Note: the PDK is modified. The flow below ran on IHP SG13G2 with a modified .lib file, in which the cells' delays, pin capacitances and power were randomly rescaled. The results are therefore not those of the original IHP SG13G2. The other PDK files (.lef, .gds, wire RC) are unchanged.

===== config.mk =====
export PLATFORM = ihp-sg13g2
export DESIGN_NAME = dense_layer_seq
export DESIGN_NICKNAME = d
export VERILOG_FILES = /design/src/rtl/gan_pkg.sv /design/src/rtl/mac_acc.sv /design/src/rtl/dense_layer_seq.sv
export SDC_FILE = /design/constraint.sdc
export NUM_CORES = 2
export LEC_CHECK = 0
export ABC_AREA = 1
export BUFFER_PORTS_ARGS = -buffer_cell sg13g2_buf_1
export CAP_MARGIN = 20
export CELL_PAD_IN_SITES_DETAIL_PLACEMENT = 0
export CELL_PAD_IN_SITES_GLOBAL_PLACEMENT = 1
export CORE_AREA = 20 20 697 700
export CTS_BUF_LIST = sg13g2_buf_16
export DETAILED_ROUTE_END_ITERATION = 10
export DIE_AREA = 0 0 717 720
export LIB_FILES = /design/modified/sg13g2_stdcell_typ_1p20V_25C.lib
export PLACE_DENSITY_LB_ADDON = 0.1
export SYNTH_ARGS = -nofsm -noshare
export SYNTH_HDL_FRONTEND = slang
export SYNTH_SLANG_ARGS = --single-unit

===== constraint.sdc =====
create_clock -name clk -period 10 [get_ports clk]
set_clock_uncertainty 0.1 [all_clocks]
set_input_delay 2 -clock clk [delete_from_list [all_inputs] [get_ports clk]]
set_output_delay 2 -clock clk [all_outputs]
set_load 0.03 [all_outputs]

===== src/rtl/gan_pkg.sv =====
// Shared definitions for the GAN datapath blocks: defaults, activation codes,
// the dense-layer state encoding and a width helper.
package gan_pkg;
  localparam int FRAC_DEF = 16;
  localparam int ACT_NONE = 0;
  localparam int ACT_RELU = 1;

  typedef enum logic [1:0] {ST_IDLE, ST_MAC, ST_BIAS, ST_DONE} state_t;

  // Minimum of one bit, so single-entry counters and selects stay legal.
  function automatic int cw(input int n);
    return (n > 1) ? $clog2(n) : 1;
  endfunction
endpackage


===== src/rtl/mac_acc.sv =====
// Signed multiply-accumulate with a synchronous clear. The full-width product
// is accumulated with enough headroom for N_IN terms.
module mac_acc
  import gan_pkg::*;
#(
  parameter  int WIDTH = 32,
  parameter  int N_IN  = 2,
  localparam int AW    = 2*WIDTH + cw(N_IN)
) (
  input  logic                    clk,
  input  logic                    rst,
  input  logic                    clr,
  input  logic                    en,
  input  logic signed [WIDTH-1:0] a,
  input  logic signed [WIDTH-1:0] b,
  output logic signed [AW-1:0]    acc
);
  logic signed [2*WIDTH-1:0] prod;

  assign prod = a * b;

  always_ff @(posedge clk) begin
    if (!rst)     acc <= '0;
    else if (clr) acc <= '0;
    else if (en)  acc <= acc + {{(AW-2*WIDTH){prod[2*WIDTH-1]}}, prod};
  end
endmodule


===== src/rtl/dense_layer_seq.sv =====
// Time-multiplexed dense layer: one MAC walks N_OUT neurons of N_IN products,
// then a bias/shift/saturate/activation stage writes each y[j].
module dense_layer_seq
  import gan_pkg::*;
#(
  parameter  int WIDTH  = 32,
  parameter  int FRAC   = FRAC_DEF,
  parameter  int N_IN   = 2,
  parameter  int N_OUT  = 9,
  parameter  int N_BANK = 2,
  parameter  int ACT    = ACT_RELU,
  localparam int BW     = cw(N_BANK),
  localparam int WA     = cw(N_BANK*N_IN*N_OUT),
  localparam int BA     = cw(N_BANK*N_OUT)
) (
  input  logic                    clk,
  input  logic                    rst,
  input  logic                    in_valid,
  output logic                    in_ready,
  input  logic [N_IN*WIDTH-1:0]   in_vec,
  input  logic [BW-1:0]           in_bank,
  output logic [WA-1:0]           w_addr,
  input  logic [WIDTH-1:0]        w_data,
  output logic [BA-1:0]           b_addr,
  input  logic [WIDTH-1:0]        b_data,
  output logic                    out_valid,
  input  logic                    out_ready,
  output logic [N_OUT*WIDTH-1:0]  out_data,
  output logic                    busy
);
  localparam int IW = cw(N_IN);
  localparam int JW = cw(N_OUT);
  localparam int AW = 2*WIDTH + cw(N_IN);
  localparam int SW = AW + 1;
  localparam logic signed [SW-1:0] MAXV = {{(SW-WIDTH+1){1'b0}}, {(WIDTH-1){1'b1}}};
  localparam logic signed [SW-1:0] MINV = {{(SW-WIDTH+1){1'b1}}, {(WIDTH-1){1'b0}}};

  state_t                          state, nxt;
  logic [N_IN-1:0][WIDTH-1:0]      x_q;
  logic [BW-1:0]                   bank_q;
  logic [IW-1:0]                   i_q;
  logic [JW-1:0]                   j_q;
  logic [N_OUT-1:0][WIDTH-1:0]     y_q;
  logic                            accept, last_i, last_j, acc_clr, mac_en, y_we;
  logic signed [WIDTH-1:0]         x_cur;
  logic signed [AW-1:0]            acc;
  logic signed [SW-1:0]            bias_ext, sum, shr;
  logic [WIDTH-1:0]                y_sat, y_val;

  assign accept = in_valid & in_ready;
  assign last_i = (32'(i_q) == N_IN - 1);
  assign last_j = (32'(j_q) == N_OUT - 1);
  assign x_cur  = x_q[i_q];

  always_ff @(posedge clk) begin
    if (!rst) state <= ST_IDLE;
    else      state <= nxt;
  end

  always_comb begin
    nxt = state;
    case (state)
      ST_IDLE: if (accept)    nxt = ST_MAC;
      ST_MAC:  if (last_i)    nxt = ST_BIAS;
      ST_BIAS: nxt = last_j ? ST_DONE : ST_MAC;
      ST_DONE: if (out_ready) nxt = ST_IDLE;
      default: nxt = ST_IDLE;
    endcase
  end

  always_comb begin
    in_ready  = (state == ST_IDLE);
    out_valid = (state == ST_DONE);
    busy      = (state == ST_MAC) || (state == ST_BIAS);
    mac_en    = (state == ST_MAC);
    y_we      = (state == ST_BIAS);
    acc_clr   = accept || (state == ST_BIAS);
  end

  mac_acc #(.WIDTH(WIDTH), .N_IN(N_IN)) u_mac (
    .clk (clk),
    .rst (rst),
    .clr (acc_clr),
    .en  (mac_en),
    .a   (x_cur),
    .b   (w_data),
    .acc (acc)
  );

  // Bias is aligned to the product's 2*FRAC scale before the single rescale shift.
  always_comb begin
    bias_ext = {{(SW-WIDTH){b_data[WIDTH-1]}}, b_data} <<< FRAC;
    sum      = {acc[AW-1], acc} + bias_ext;
    shr      = sum >>> FRAC;
    if (shr > MAXV)      y_sat = MAXV[WIDTH-1:0];
    else if (shr < MINV) y_sat = MINV[WIDTH-1:0];
    else                 y_sat = shr[WIDTH-1:0];
    y_val = (ACT == ACT_RELU && y_sat[WIDTH-1]) ? '0 : y_sat;
  end

  always_ff @(posedge clk) begin
    if (!rst) begin
      x_q    <= '0;
      bank_q <= '0;
      i_q    <= '0;
      j_q    <= '0;
      y_q    <= '0;
    end else begin
      if (accept) begin
        x_q    <= in_vec;
        bank_q <= in_bank;
        i_q    <= '0;
        j_q    <= '0;
      end
      if (mac_en && !last_i) i_q <= i_q + 1'b1;
      // j returns to 0 after the last neuron so idle addresses sit at the bank base.
      if (y_we) begin
        y_q[j_q] <= y_val;
        i_q      <= '0;
        j_q      <= last_j ? '0 : j_q + 1'b1;
      end
    end
  end

  assign w_addr   = WA'(32'(bank_q) * (N_IN*N_OUT) + 32'(j_q) * N_IN + 32'(i_q));
  assign b_addr   = BA'(32'(bank_q) * N_OUT + 32'(j_q));
  assign out_data = y_q;
endmodule


===== ihp-sg13g2_excerpts/config.mk =====
# From ihp-sg13g2/config.mk (excerpt)
# A value set with ?= is a default, which the design's own settings replace.
export DONT_USE_CELLS += \
sg13g2_lgcp_1 \
sg13g2_sighold \
sg13g2_slgcp_1 \
sg13g2_dfrbp_2
export IO_PLACER_V ?= Metal2
export IO_PLACER_H ?= Metal3
export MIN_ROUTING_LAYER    ?= Metal2
export MAX_ROUTING_LAYER    ?= Metal5

===== ihp-sg13g2_excerpts/tech.lef =====
# From ihp-sg13g2/lef/sg13g2_tech.lef (excerpt)
LAYER Metal1
  TYPE ROUTING ;
  DIRECTION HORIZONTAL ;
  PITCH 0.42 ;
  WIDTH 0.16 ;
END Metal1
LAYER Metal2
  TYPE ROUTING ;
  DIRECTION VERTICAL ;
  PITCH 0.48 ;
  WIDTH 0.20 ;
END Metal2
LAYER Metal3
  TYPE ROUTING ;
  DIRECTION HORIZONTAL ;
  PITCH 0.42 ;
  WIDTH 0.20 ;
END Metal3
LAYER Metal4
  TYPE ROUTING ;
  DIRECTION VERTICAL ;
  PITCH 0.48 ;
  WIDTH 0.20 ;
END Metal4
LAYER Metal5
  TYPE ROUTING ;
  DIRECTION HORIZONTAL ;
  PITCH 0.42 ;
  WIDTH 0.20 ;
END Metal5
# From ihp-sg13g2/lef/sg13g2_stdcell.lef (excerpt)
SITE CoreSite
  CLASS CORE ;
  SIZE 0.48 BY 3.78 ;
END CoreSite

===== ihp-sg13g2_excerpts/setRC.tcl =====
# From ihp-sg13g2/setRC.tcl (excerpt)
# Resistance in kohm and capacitance in pF, per um of wire. Final timing uses extracted values instead.
set_layer_rc -layer Metal2 -resistance 2.53519E-03 -capacitance 1.69121E-04
set_layer_rc -layer Metal3 -resistance 1.54329E-03 -capacitance 1.82832E-04
set_layer_rc -layer Metal4 -resistance 6.31424E-04 -capacitance 1.66454E-04
set_layer_rc -layer Metal5 -resistance 6.84051E-04 -capacitance 8.57431E-05
set_wire_rc -signal -resistance 2.07259E-03 -capacitance 1.73072E-04
set_wire_rc -clock -resistance 2.48603E-03 -capacitance 1.44812E-04

===== ihp-sg13g2_excerpts/modified/cells.lib =====
/* modified .lib: these are not the original PDK's values */
/* An excerpt, not the whole library; the values are the modified ones that the flow read. Cells:
   for some kinds of gate, the type with the most total area after synthesis. Some cells of the
   worst setup path after synthesis are included. Delay tables are given for some arcs of that path,
   cut to the rows and columns near its slews and loads. Of an arc's conditions, only those that set
   its delay on the path are kept. The other tables are samples, cut to their first index points.
   Everything else is left out. */
/* /design/modified/sg13g2_stdcell_typ_1p20V_25C.lib (modified) */
library (sg13g2_stdcell_typ_1p20V_25C) {
  delay_model : table_lookup;
  capacitive_load_unit (1,pf);
  leakage_power_unit : "1pW";
  time_unit : "1ns";
  voltage_unit : "1V";
  nom_voltage : 1.2;
  power_lut_template (POWER_7x7ds1) {
    variable_1 : input_transition_time;
    variable_2 : total_output_net_capacitance;
  }
  lu_table_template (TIMING_DELAY_7x7ds1) {
    variable_1 : input_net_transition;
    variable_2 : total_output_net_capacitance;
  }
  power_lut_template (passive_POWER_7x1ds1) {
    variable_1 : input_transition_time;
  }
  cell (sg13g2_a21oi_1) {
    area : 9.072;
    cell_leakage_power : 68.6862;
    pin (Y) {
      direction : "output";
      function : "!((A1*A2)+B1)";
    }
    pin (A1) {
      direction : "input";
      capacitance : 0.00229058;
    }
    pin (A2) {
      direction : "input";
      capacitance : 0.00231761;
    }
    pin (B1) {
      direction : "input";
      capacitance : 0.0021875;
    }
  }
  cell (sg13g2_a22oi_1) {
    area : 10.8486;
    pin (Y) {
      direction : "output";
      function : "!((A1*A2)+(B1*B2))";
      timing () {
        related_pin : "B1";
        timing_sense : negative_unate;
        timing_type : combinational;
        when : "(A1 * !A2)";
        cell_fall (TIMING_DELAY_7x7ds1) {
          index_1 ("0.0966, 0.174, 0.3294");
          index_2 ("0.001, 0.0234");
          values ( \
            "0.0754857, 0.196939", \
            "0.0936695, 0.233573", \
            "0.118265, 0.293602" \
          );
        }
      }
    }
    pin (A1) {
      direction : "input";
      capacitance : 0.00235874;
    }
    pin (A2) {
      direction : "input";
      capacitance : 0.00235272;
    }
    pin (B1) {
      direction : "input";
      capacitance : 0.00230878;
    }
    pin (B2) {
      direction : "input";
      capacitance : 0.0022917;
    }
  }
  cell (sg13g2_and2_1) {
    area : 9.072;
    cell_leakage_power : 83.9421;
    pin (X) {
      direction : "output";
      function : "(A*B)";
      timing () {
        related_pin : "A";
        timing_sense : positive_unate;
        timing_type : combinational;
        cell_rise (TIMING_DELAY_7x7ds1) {
          index_1 ("0.0186, 0.0966, 0.174");
          index_2 ("0.001, 0.0234, 0.039");
          values ( \
            "0.0981203, 0.199921, 0.264602", \
            "0.145761, 0.249003, 0.313571", \
            "0.177024, 0.281489, 0.346391" \
          );
        }
      }
    }
    pin (A) {
      direction : "input";
      capacitance : 0.00231373;
    }
    pin (B) {
      direction : "input";
      capacitance : 0.00230787;
    }
  }
  cell (sg13g2_buf_1) {
    area : 7.2576;
    cell_leakage_power : 88.2536;
    pin (X) {
      direction : "output";
      function : "A";
      timing () {
        related_pin : "A";
        timing_sense : positive_unate;
        timing_type : combinational;
        cell_fall (TIMING_DELAY_7x7ds1) {
          index_1 ("0.0186, 0.0966");
          index_2 ("0.001, 0.0234");
          values ( \
            "0.0795744, 0.162915", \
            "0.129077, 0.214625" \
          );
        }
      }
    }
    pin (A) {
      direction : "input";
      capacitance : 0.00194652;
    }
  }
  cell (sg13g2_dfrbpq_1) {
    area : 48.9888;
    cell_leakage_power : 500.306;
    pin (Q) {
      direction : "output";
      function : "IQ";
      timing () {
        related_pin : "CLK";
        timing_sense : non_unate;
        timing_type : rising_edge;
        cell_rise (TIMING_DELAY_7x7ds1) {
          index_1 ("0.0186, 0.0966, 0.174");
          index_2 ("0.001, 0.0234");
          values ( \
            "0.257915, 0.365567", \
            "0.319907, 0.428508", \
            "0.362261, 0.470662" \
          );
        }
      }
    }
    pin (CLK) {
      direction : "input";
      capacitance : 0.00290816;
      internal_power () {
        rise_power (passive_POWER_7x1ds1) {
          index_1 ("0.0186, 0.0966");
          values ( \
            "0.00673855, 0.0065029" \
          );
        }
      }
    }
    pin (D) {
      direction : "input";
      capacitance : 0.0014906;
    }
    pin (RESET_B) {
      direction : "input";
      capacitance : 0.00534099;
    }
    ff (IQ,IQN) {
      clear : "RESET_B'";
      clocked_on : "CLK";
      next_state : "D";
    }
  }
  cell (sg13g2_inv_1) {
    area : 5.4432;
    cell_leakage_power : 45.9923;
    pin (Y) {
      direction : "output";
      function : "!(A)";
      timing () {
        related_pin : "A";
        timing_sense : negative_unate;
        timing_type : combinational;
        cell_fall (TIMING_DELAY_7x7ds1) {
          index_1 ("0.0186, 0.0966");
          index_2 ("0.001, 0.0234");
          values ( \
            "0.036785, 0.133474", \
            "0.0734158, 0.218023" \
          );
        }
      }
    }
    pin (A) {
      direction : "input";
      capacitance : 0.00309685;
    }
  }
  cell (sg13g2_mux2_1) {
    area : 18.144;
    cell_leakage_power : 140.413;
    pin (X) {
      direction : "output";
      function : "(!S*A0)+(S*A1)";
      timing () {
        related_pin : "A0";
        timing_sense : positive_unate;
        timing_type : combinational;
        cell_rise (TIMING_DELAY_7x7ds1) {
          index_1 ("0.0186, 0.0966, 0.174");
          index_2 ("0.001, 0.0234, 0.039");
          values ( \
            "0.114311, 0.216491, 0.280719", \
            "0.165695, 0.268357, 0.332724", \
            "0.200662, 0.304616, 0.36919" \
          );
        }
      }
    }
    pin (A0) {
      direction : "input";
      capacitance : 0.00275274;
    }
    pin (A1) {
      direction : "input";
      capacitance : 0.00285576;
    }
    pin (S) {
      direction : "input";
      capacitance : 0.00499981;
    }
  }
  cell (sg13g2_nand2_1) {
    area : 7.2576;
    cell_leakage_power : 58.4968;
    pin (Y) {
      direction : "output";
      function : "!(A*B)";
    }
    pin (A) {
      direction : "input";
      capacitance : 0.00288593;
    }
    pin (B) {
      direction : "input";
      capacitance : 0.00297812;
    }
  }
  cell (sg13g2_nand2b_1) {
    area : 9.072;
    pin (Y) {
      direction : "output";
      function : "!(!A_N*B)";
      timing () {
        related_pin : "B";
        timing_sense : negative_unate;
        timing_type : combinational;
        cell_fall (TIMING_DELAY_7x7ds1) {
          index_1 ("0.0186, 0.0966, 0.174");
          index_2 ("0.001, 0.0234");
          values ( \
            "0.0503477, 0.176233", \
            "0.0813549, 0.223395", \
            "0.100316, 0.264445" \
          );
        }
      }
    }
    pin (A_N) {
      direction : "input";
      capacitance : 0.00224218;
    }
    pin (B) {
      direction : "input";
      capacitance : 0.00302537;
    }
  }
  cell (sg13g2_nor2_1) {
    area : 7.2576;
    cell_leakage_power : 78.7773;
    pin (Y) {
      direction : "output";
      function : "!(A+B)";
      timing () {
        related_pin : "B";
        timing_sense : negative_unate;
        timing_type : combinational;
        cell_rise (TIMING_DELAY_7x7ds1) {
          index_1 ("0.0186, 0.0966");
          index_2 ("0.001, 0.0234, 0.039");
          values ( \
            "0.0652164, 0.308907, 0.474678", \
            "0.107306, 0.373866, 0.539821" \
          );
        }
      }
      internal_power () {
        related_pin : "B";
        rise_power (POWER_7x7ds1) {
          index_1 ("0.0186, 0.0966");
          index_2 ("0.001, 0.0234");
          values ( \
            "0.00154586, 0.001835", \
            "0.00148813, 0.00165971" \
          );
        }
      }
    }
    pin (A) {
      direction : "input";
      capacitance : 0.00249336;
    }
    pin (B) {
      direction : "input";
      capacitance : 0.00239363;
    }
  }
  cell (sg13g2_o21ai_1) {
    area : 9.072;
    cell_leakage_power : 116.509;
    pin (Y) {
      direction : "output";
      function : "!((A1+A2)*B1)";
      timing () {
        related_pin : "A1";
        timing_sense : negative_unate;
        timing_type : combinational;
        cell_rise (TIMING_DELAY_7x7ds1) {
          index_1 ("0.0186, 0.0966, 0.174");
          index_2 ("0.001, 0.0234");
          values ( \
            "0.111625, 0.373457", \
            "0.159232, 0.427573", \
            "0.190186, 0.473888" \
          );
        }
      }
    }
    pin (A1) {
      direction : "input";
      capacitance : 0.00266352;
    }
    pin (A2) {
      direction : "input";
      capacitance : 0.00263907;
    }
    pin (B1) {
      direction : "input";
      capacitance : 0.00253561;
    }
  }
  cell (sg13g2_or2_1) {
    area : 9.072;
    cell_leakage_power : 59.7454;
    pin (X) {
      direction : "output";
      function : "(A+B)";
      timing () {
        related_pin : "A";
        timing_sense : positive_unate;
        timing_type : combinational;
        cell_rise (TIMING_DELAY_7x7ds1) {
          index_1 ("0.0186, 0.0966");
          index_2 ("0.001, 0.0234, 0.039");
          values ( \
            "0.100896, 0.21899, 0.296735", \
            "0.167419, 0.28645, 0.36429" \
          );
        }
      }
    }
    pin (A) {
      direction : "input";
      capacitance : 0.0021725;
    }
    pin (B) {
      direction : "input";
      capacitance : 0.00202147;
    }
  }
  cell (sg13g2_tiehi) {
    area : 7.2576;
    cell_leakage_power : 36.5816;
    pin (L_HI) {
      direction : "output";
      function : "1";
    }
  }
  cell (sg13g2_xnor2_1) {
    area : 14.5152;
    cell_leakage_power : 109.07;
    pin (Y) {
      direction : "output";
      function : "!(A^B)";
      timing () {
        related_pin : "A";
        timing_sense : non_unate;
        timing_type : combinational;
        cell_rise (TIMING_DELAY_7x7ds1) {
          index_1 ("0.0186, 0.0966");
          index_2 ("0.001, 0.0234");
          values ( \
            "0.0582038, 0.199464", \
            "0.0876734, 0.233884" \
          );
        }
      }
      internal_power () {
        related_pin : "B";
        rise_power (POWER_7x7ds1) {
          index_1 ("0.0186, 0.0966");
          index_2 ("0.001, 0.0234, 0.039");
          values ( \
            "0.00525008, 0.00522826, 0.00510915", \
            "0.00502753, 0.00513158, 0.00510629" \
          );
        }
      }
    }
    pin (A) {
      direction : "input";
      capacitance : 0.00517205;
    }
    pin (B) {
      direction : "input";
      capacitance : 0.00468125;
    }
  }
}

# results with the modified .lib
# Cells and area after synthesis, for the excerpt's cell types
[synth_cells_by_type] lib_cell="xnor2_1" count=1607 area_um2=23325.9
[synth_cells_by_type] lib_cell="dfrbpq_1" count=416 area_um2=20379.3
[synth_cells_by_type] lib_cell="nor2_1" count=1721 area_um2=12490.3
[synth_cells_by_type] lib_cell="a21oi_1" count=1302 area_um2=11811.7
[synth_cells_by_type] lib_cell="o21ai_1" count=476 area_um2=4318.3
[synth_cells_by_type] lib_cell="nand2_1" count=511 area_um2=3708.6
[synth_cells_by_type] lib_cell="inv_1" count=625 area_um2=3402.0
[synth_cells_by_type] lib_cell="a22oi_1" count=207 area_um2=2245.7
[synth_cells_by_type] lib_cell="buf_1" count=234 area_um2=1698.3
[synth_cells_by_type] lib_cell="nand2b_1" count=163 area_um2=1478.7
[synth_cells_by_type] lib_cell="and2_1" count=67 area_um2=607.8
[synth_cells_by_type] lib_cell="or2_1" count=4 area_um2=36.3
[synth_cells_by_type] lib_cell="mux2_1" count=1 area_um2=18.1
[synth_cells_by_type] lib_cell="tiehi" count=1 area_um2=7.3
[synth_cells_by_type] lib_cell="other types (27)" count=2224 area_um2=28380.8
[synth_cells_by_type] lib_cell="all cells" count=9559 area_um2=113909.3

# Slew, load and delay along the worst setup path after synthesis
# Ideal clock, no wire load.
[synth_path_start] path_kind="in2reg" port_arrival_ns=2.0000
[synth_arcs] lib_cell="buf_4" arc="A -> X" edge_in_out="rise -> rise" input_slew_ns=0.0000 output_load_pF=0.0108 cell_delay_ns=0.1040 t_out_ns=2.1040
[synth_arcs] lib_cell="inv_1" arc="A -> Y" edge_in_out="rise -> fall" input_slew_ns=0.0418 output_load_pF=0.0171 cell_delay_ns=0.1273 t_out_ns=2.2313
[synth_arcs] lib_cell="buf_8" arc="A -> X" edge_in_out="fall -> fall" input_slew_ns=0.1128 output_load_pF=0.0294 cell_delay_ns=0.1746 t_out_ns=2.4059
[synth_arcs] lib_cell="nor2_1" arc="A -> Y" edge_in_out="fall -> rise" input_slew_ns=0.0450 output_load_pF=0.0078 cell_delay_ns=0.1661 t_out_ns=2.5720
[synth_arcs] lib_cell="a22oi_1" arc="B1 -> Y" edge_in_out="rise -> fall" input_slew_ns=0.1542 output_load_pF=0.0019 cell_delay_ns=0.0946 t_out_ns=2.6666
[synth_arcs] lib_cell="buf_1" arc="A -> X" edge_in_out="fall -> fall" input_slew_ns=0.0644 output_load_pF=0.0105 cell_delay_ns=0.1446 t_out_ns=2.8112
[synth_arcs] lib_cell="xnor2_1" arc="A -> Y" edge_in_out="fall -> rise" input_slew_ns=0.0652 output_load_pF=0.0047 cell_delay_ns=0.0996 t_out_ns=2.9109
[synth_arcs] lib_cell="xnor2_1" arc="B -> Y" edge_in_out="rise -> rise" input_slew_ns=0.0914 output_load_pF=0.0066 cell_delay_ns=0.1232 t_out_ns=3.0341
[synth_arcs] lib_cell="xnor2_1" arc="B -> Y" edge_in_out="rise -> rise" input_slew_ns=0.1005 output_load_pF=0.0070 cell_delay_ns=0.1280 t_out_ns=3.1621
[synth_arcs] lib_cell="xnor2_1" arc="B -> Y" edge_in_out="rise -> rise" input_slew_ns=0.1051 output_load_pF=0.0126 cell_delay_ns=0.1621 t_out_ns=3.3242
[synth_arcs] lib_cell="nand2b_1" arc="B -> Y" edge_in_out="rise -> fall" input_slew_ns=0.1516 output_load_pF=0.0105 cell_delay_ns=0.1618 t_out_ns=3.4861
[synth_arcs] lib_cell="xnor2_1" arc="A -> Y" edge_in_out="fall -> fall" input_slew_ns=0.1154 output_load_pF=0.0047 cell_delay_ns=0.1373 t_out_ns=3.6234
[synth_arcs] lib_cell="(+46 left out)"
[synth_arcs] lib_cell="xnor2_1" arc="B -> Y" edge_in_out="rise -> fall" input_slew_ns=0.1156 output_load_pF=0.0099 cell_delay_ns=0.1230 t_out_ns=7.5254
[synth_arcs] lib_cell="nor2_1" arc="B -> Y" edge_in_out="fall -> rise" input_slew_ns=0.0911 output_load_pF=0.0046 cell_delay_ns=0.1468 t_out_ns=7.6721
[synth_arcs] lib_cell="nor2b_2" arc="B_N -> Y" edge_in_out="rise -> rise" input_slew_ns=0.1279 output_load_pF=0.0057 cell_delay_ns=0.2589 t_out_ns=7.9310
[synth_arcs] lib_cell="nand2_2" arc="A -> Y" edge_in_out="rise -> fall" input_slew_ns=0.0927 output_load_pF=0.0055 cell_delay_ns=0.0790 t_out_ns=8.0100
[synth_arcs] lib_cell="nand2_2" arc="A -> Y" edge_in_out="fall -> rise" input_slew_ns=0.0565 output_load_pF=0.0105 cell_delay_ns=0.0606 t_out_ns=8.0707
[synth_arcs] lib_cell="nand2_2" arc="A -> Y" edge_in_out="rise -> fall" input_slew_ns=0.0596 output_load_pF=0.0055 cell_delay_ns=0.0661 t_out_ns=8.1368
[synth_arcs] lib_cell="nand2_2" arc="A -> Y" edge_in_out="fall -> rise" input_slew_ns=0.0498 output_load_pF=0.0107 cell_delay_ns=0.0584 t_out_ns=8.1952
[synth_arcs] lib_cell="a21oi_2" arc="A1 -> Y" edge_in_out="rise -> fall" input_slew_ns=0.0577 output_load_pF=0.0133 cell_delay_ns=0.0906 t_out_ns=8.2858
[synth_arcs] lib_cell="a21oi_2" arc="A1 -> Y" edge_in_out="fall -> rise" input_slew_ns=0.0736 output_load_pF=0.0120 cell_delay_ns=0.1092 t_out_ns=8.3950
[synth_arcs] lib_cell="nand3_1" arc="B -> Y" edge_in_out="rise -> fall" input_slew_ns=0.0971 output_load_pF=0.0055 cell_delay_ns=0.1441 t_out_ns=8.5391
[synth_arcs] lib_cell="nand2_2" arc="A -> Y" edge_in_out="fall -> rise" input_slew_ns=0.1027 output_load_pF=0.0044 cell_delay_ns=0.0619 t_out_ns=8.6009
[synth_arcs] lib_cell="a21oi_2" arc="B1 -> Y" edge_in_out="rise -> fall" input_slew_ns=0.0478 output_load_pF=0.0015 cell_delay_ns=0.0325 t_out_ns=8.6334
[synth_path_end] arrival_time_ns=8.6334 required_ns=9.6959 path_slack_ns=1.0625

# results with the modified .lib
==> results.yml <==
synthesis:
  synth_cells: 9559
  yosys_register_bits: 416
  synth.area.top_cells: "xnor2_1 20%, dfrbpq_1 18%, nor2_1 11%"
  synth_warnings: 1
  synth_top_area_share_pct: 20.5
  syn_area_per_cell_sq_um: 11.9
  seq_area_frac_synth_pct: 17.9
  synth_cell_types: 41
  syn_area_sq_um: 114000
  yosysTopAreaCell: "xnor2_1"
critical_path:
  crit_top_cell: "nand2_2"
  cpPeakStageDelay_ns: 0.25
  required_ns: 10.19
  path_class: "input port to register"
  arrival_ns: 9.89
  slowest_stage: "xnor2_1"
  end_kind: "register"
  path_delay_family: "simple AND/OR/NAND/NOR gates"
  cp_max_fo: 6
  crit_buf_inv: 8
  start_kind: "input port"
grt:
  grt_pass1_wl_mm: 518
  grt_use_total_pct: 8.70
  grt_pass1_vias: 69000
  grt_max_degree: 9
  grt.busiest_layer: "Metal2"
  grtUsagemetal3_pct: 17.3
  use_metal2_pct: 17.4
  grt.overflow.total: 0
  grtUsagemetal4_pct: 0.0861
  antenna_found_initial: 26
die:
  design.die.area_sq_um: 516000
  die_w_microns: 717
  start_util_pct: 24.9
  nWellTaps: 0
  top_level_ports: 435
  coreArea_sq_um: 458000
  die_height_microns: 720
  rows: 179
cts:
  cts_num_sinks: 416
  clk_latency_ns: 0.51
  cts_buffers: 62
  cts.htree.levels: 3
  holdBufCountCts: 0
  cts_root_buf: "buf_16"
  clock_path_buffers: 3
  cts.clk_slew.worst_paths_ns: 0.04
  cts_tree: "built"
place:
  io_buffer_count: 425
  place.gp.congestion: 0.558
  hpwl_mm: 321
  dp.cells: 12700
cells_and_area:
  layout-drive-gt1-share_pct: 7.78
  fill_cells: 32300
  synthToLayoutAreaGrowth_pct: 22.7
  fin_cells: 12900
  nNetsFinal: 13000
  multi_input_area_sq_um: 82800
  diodes: 0
  final-seq-area_sq_um: 20400
timing:
  setup_viol_count_final: 0
  tightest_slew_ns: 1.05
  finalHoldViolCount: 0
  drv_fanout: 0
  drv_slew: 0
  min_period_ns: 9.70
  finalCritPeriodShare_pct: 97.0
  fmax_mhz: 103
  timing.slew.headroom_pct: 58.0
  rsz0062_at_grt: "yes"
detailed_routing:
  routed_wl_mm: 358
  drt-initial-drc-count: 2154
  antenna_left: 0
  num_vias: 66800
  drc: 0
  viasPerCell: 5.17
  wire_per_inst_microns: 27.7
  dr.pass1.iters: 6
job:
  max_cap_violations: 0
worst_hold_path:
  hp-class: "register to register"
run_status:
  outcome: "finished clean"
[cell usage in the layout, fill, tap and decap left out, types with 4 or more instances in the layout]
cell type	netlist	layout
a21o_1	21	21
a21oi_1	1302	1258
a21oi_2	43	87
a221oi_1	14	14
a22oi_1	207	207
and2_1	67	67
buf_1	234	3112
buf_16	28	74
buf_2	146	280
buf_4	88	30
buf_8	70	28
dfrbpq_1	416	415
inv_1	625	612
inv_2	39	42
inv_4	5	15
nand2_1	511	487
nand2_2	168	192
nand2b_1	163	160
nand2b_2	8	11
nand3_1	28	28
nand3b_1	4	4
nor2_1	1721	1640
nor2_2	132	213
nor2b_1	547	538
nor2b_2	9	18
nor3_1	12	9
nor3_2	1	4
o21ai_1	476	476
or2_1	4	4
tiehi	1	416
tielo	1	9
xnor2_1	1607	1607
xor2_1	822	822
[flip-flops by register name, summed over array words and instances (netlist names)]
name       flops
state          2
i_q            1
x_q           64
bank_q         1
out_data     279
j_q            4
u_mac.acc     65
[cell usage after synthesis]
library cell / n
buf_16: 28
dlygate4sd2_1: 24
inv_2: 39
inv_4: 5
nand2b_2: 8
nand4_1: 2
and2_1: 67
inv_16: 3
or2_1: 4
nor2_1: 1721
tiehi: 1
nand2_2: 168
a21oi_2: 43
tielo: 1
and3_1: 3
a22oi_1: 207
buf_1: 234
o21ai_1: 476
inv_1: 625
a21o_1: 21
dfrbpq_1: 416
nand2_1: 511
xor2_1: 822
nor2b_2: 9
buf_4: 88
a21o_2: 2
nand3_1: 28
nor2b_1: 547
buf_2: 146
a21oi_1: 1302
nor4_1: 2
buf_8: 70
nand3b_1: 4
xnor2_1: 1607
nor3_1: 12
inv_8: 2
nor2_2: 132
mux2_1: 1
a221oi_1: 14
nor3_2: 1
nand2b_1: 163
[final cells by class]
type / count / area share (%)
clock buffer: 66 / 2.14
clock inverter: 1 / 0.00779
inverter: 674 / 2.82
multi-input combinational: 7877 / 59.2
sequential: 416 / 14.6
tie: 425 / 2.21
timing repair buffer: 3458 / 19.0
[worst reg2reg max path, delay by kind of cell, from the launching register on]
kind / cells / stage delay [ns]
compound gates: 8 / 0.86
xor+xnor: 11 / 1.85
buf+inv: 9 / 1.64
flops: 1 / 0.53
simple gates: 47 / 4.31
[worst paths after layout]
check / depth (start not counted) / from / endpoint / slack (ns)
max: 73 / w_data[7] / u_mac.acc[63] / 0.30
max reg2reg: 75 / i_q / u_mac.acc[63] / 0.50
min: 2 / x_q[16] / x_q[16] / 0.39
min reg2reg: 2 / x_q[16] / x_q[16] / 0.39
[what timing repair did]
action,4_1_cts,5_1_grt
pin swaps,10,179
setup buffers,7,132
resized for setup,31,314
endpoints found under the setup margin,16,299
[through the flow]
step           util, %  setup TNS, ns  hold slack, ns  instance area [sq um]  setup WS, ns
4_1_cts           30.0              0           0.390                 137000      0.000529
5_1_grt           30.5          -4.80           0.412                 140000        -0.467
3_3_place_gp      29.3         -44.86           0.364                 134000         -1.35
2_1_floorplan        -              0           0.341                 117000          1.06
6_report          30.5              0           0.386                 140000         0.298
3_5_place_dp      29.3         -55.84           0.367                 134000         -1.29
[kinds of logic after synthesis]
group | after synthesis | synth area share (%)
buffers and inverters | 1264 | 10.1
xor gates and xnor gates | 2429 | 31.0
AOI/OAI and AO/OA | 2065 | 17.1
DFF | 416 | 17.9
muxes | 1 | 0.0159
other | 2 | 0.0127
and+or+nand+nor | 3382 | 24.0
[metal layers]
metal	up-vias	wire length, microns
Metal4	48	4250
Metal2	29400	162000
Metal1	36800	-
Metal5	-	382
Metal3	561	191000
Power is not shown: default switching activity piles up to over one toggle a cycle in this logic, so the estimate is an artifact.
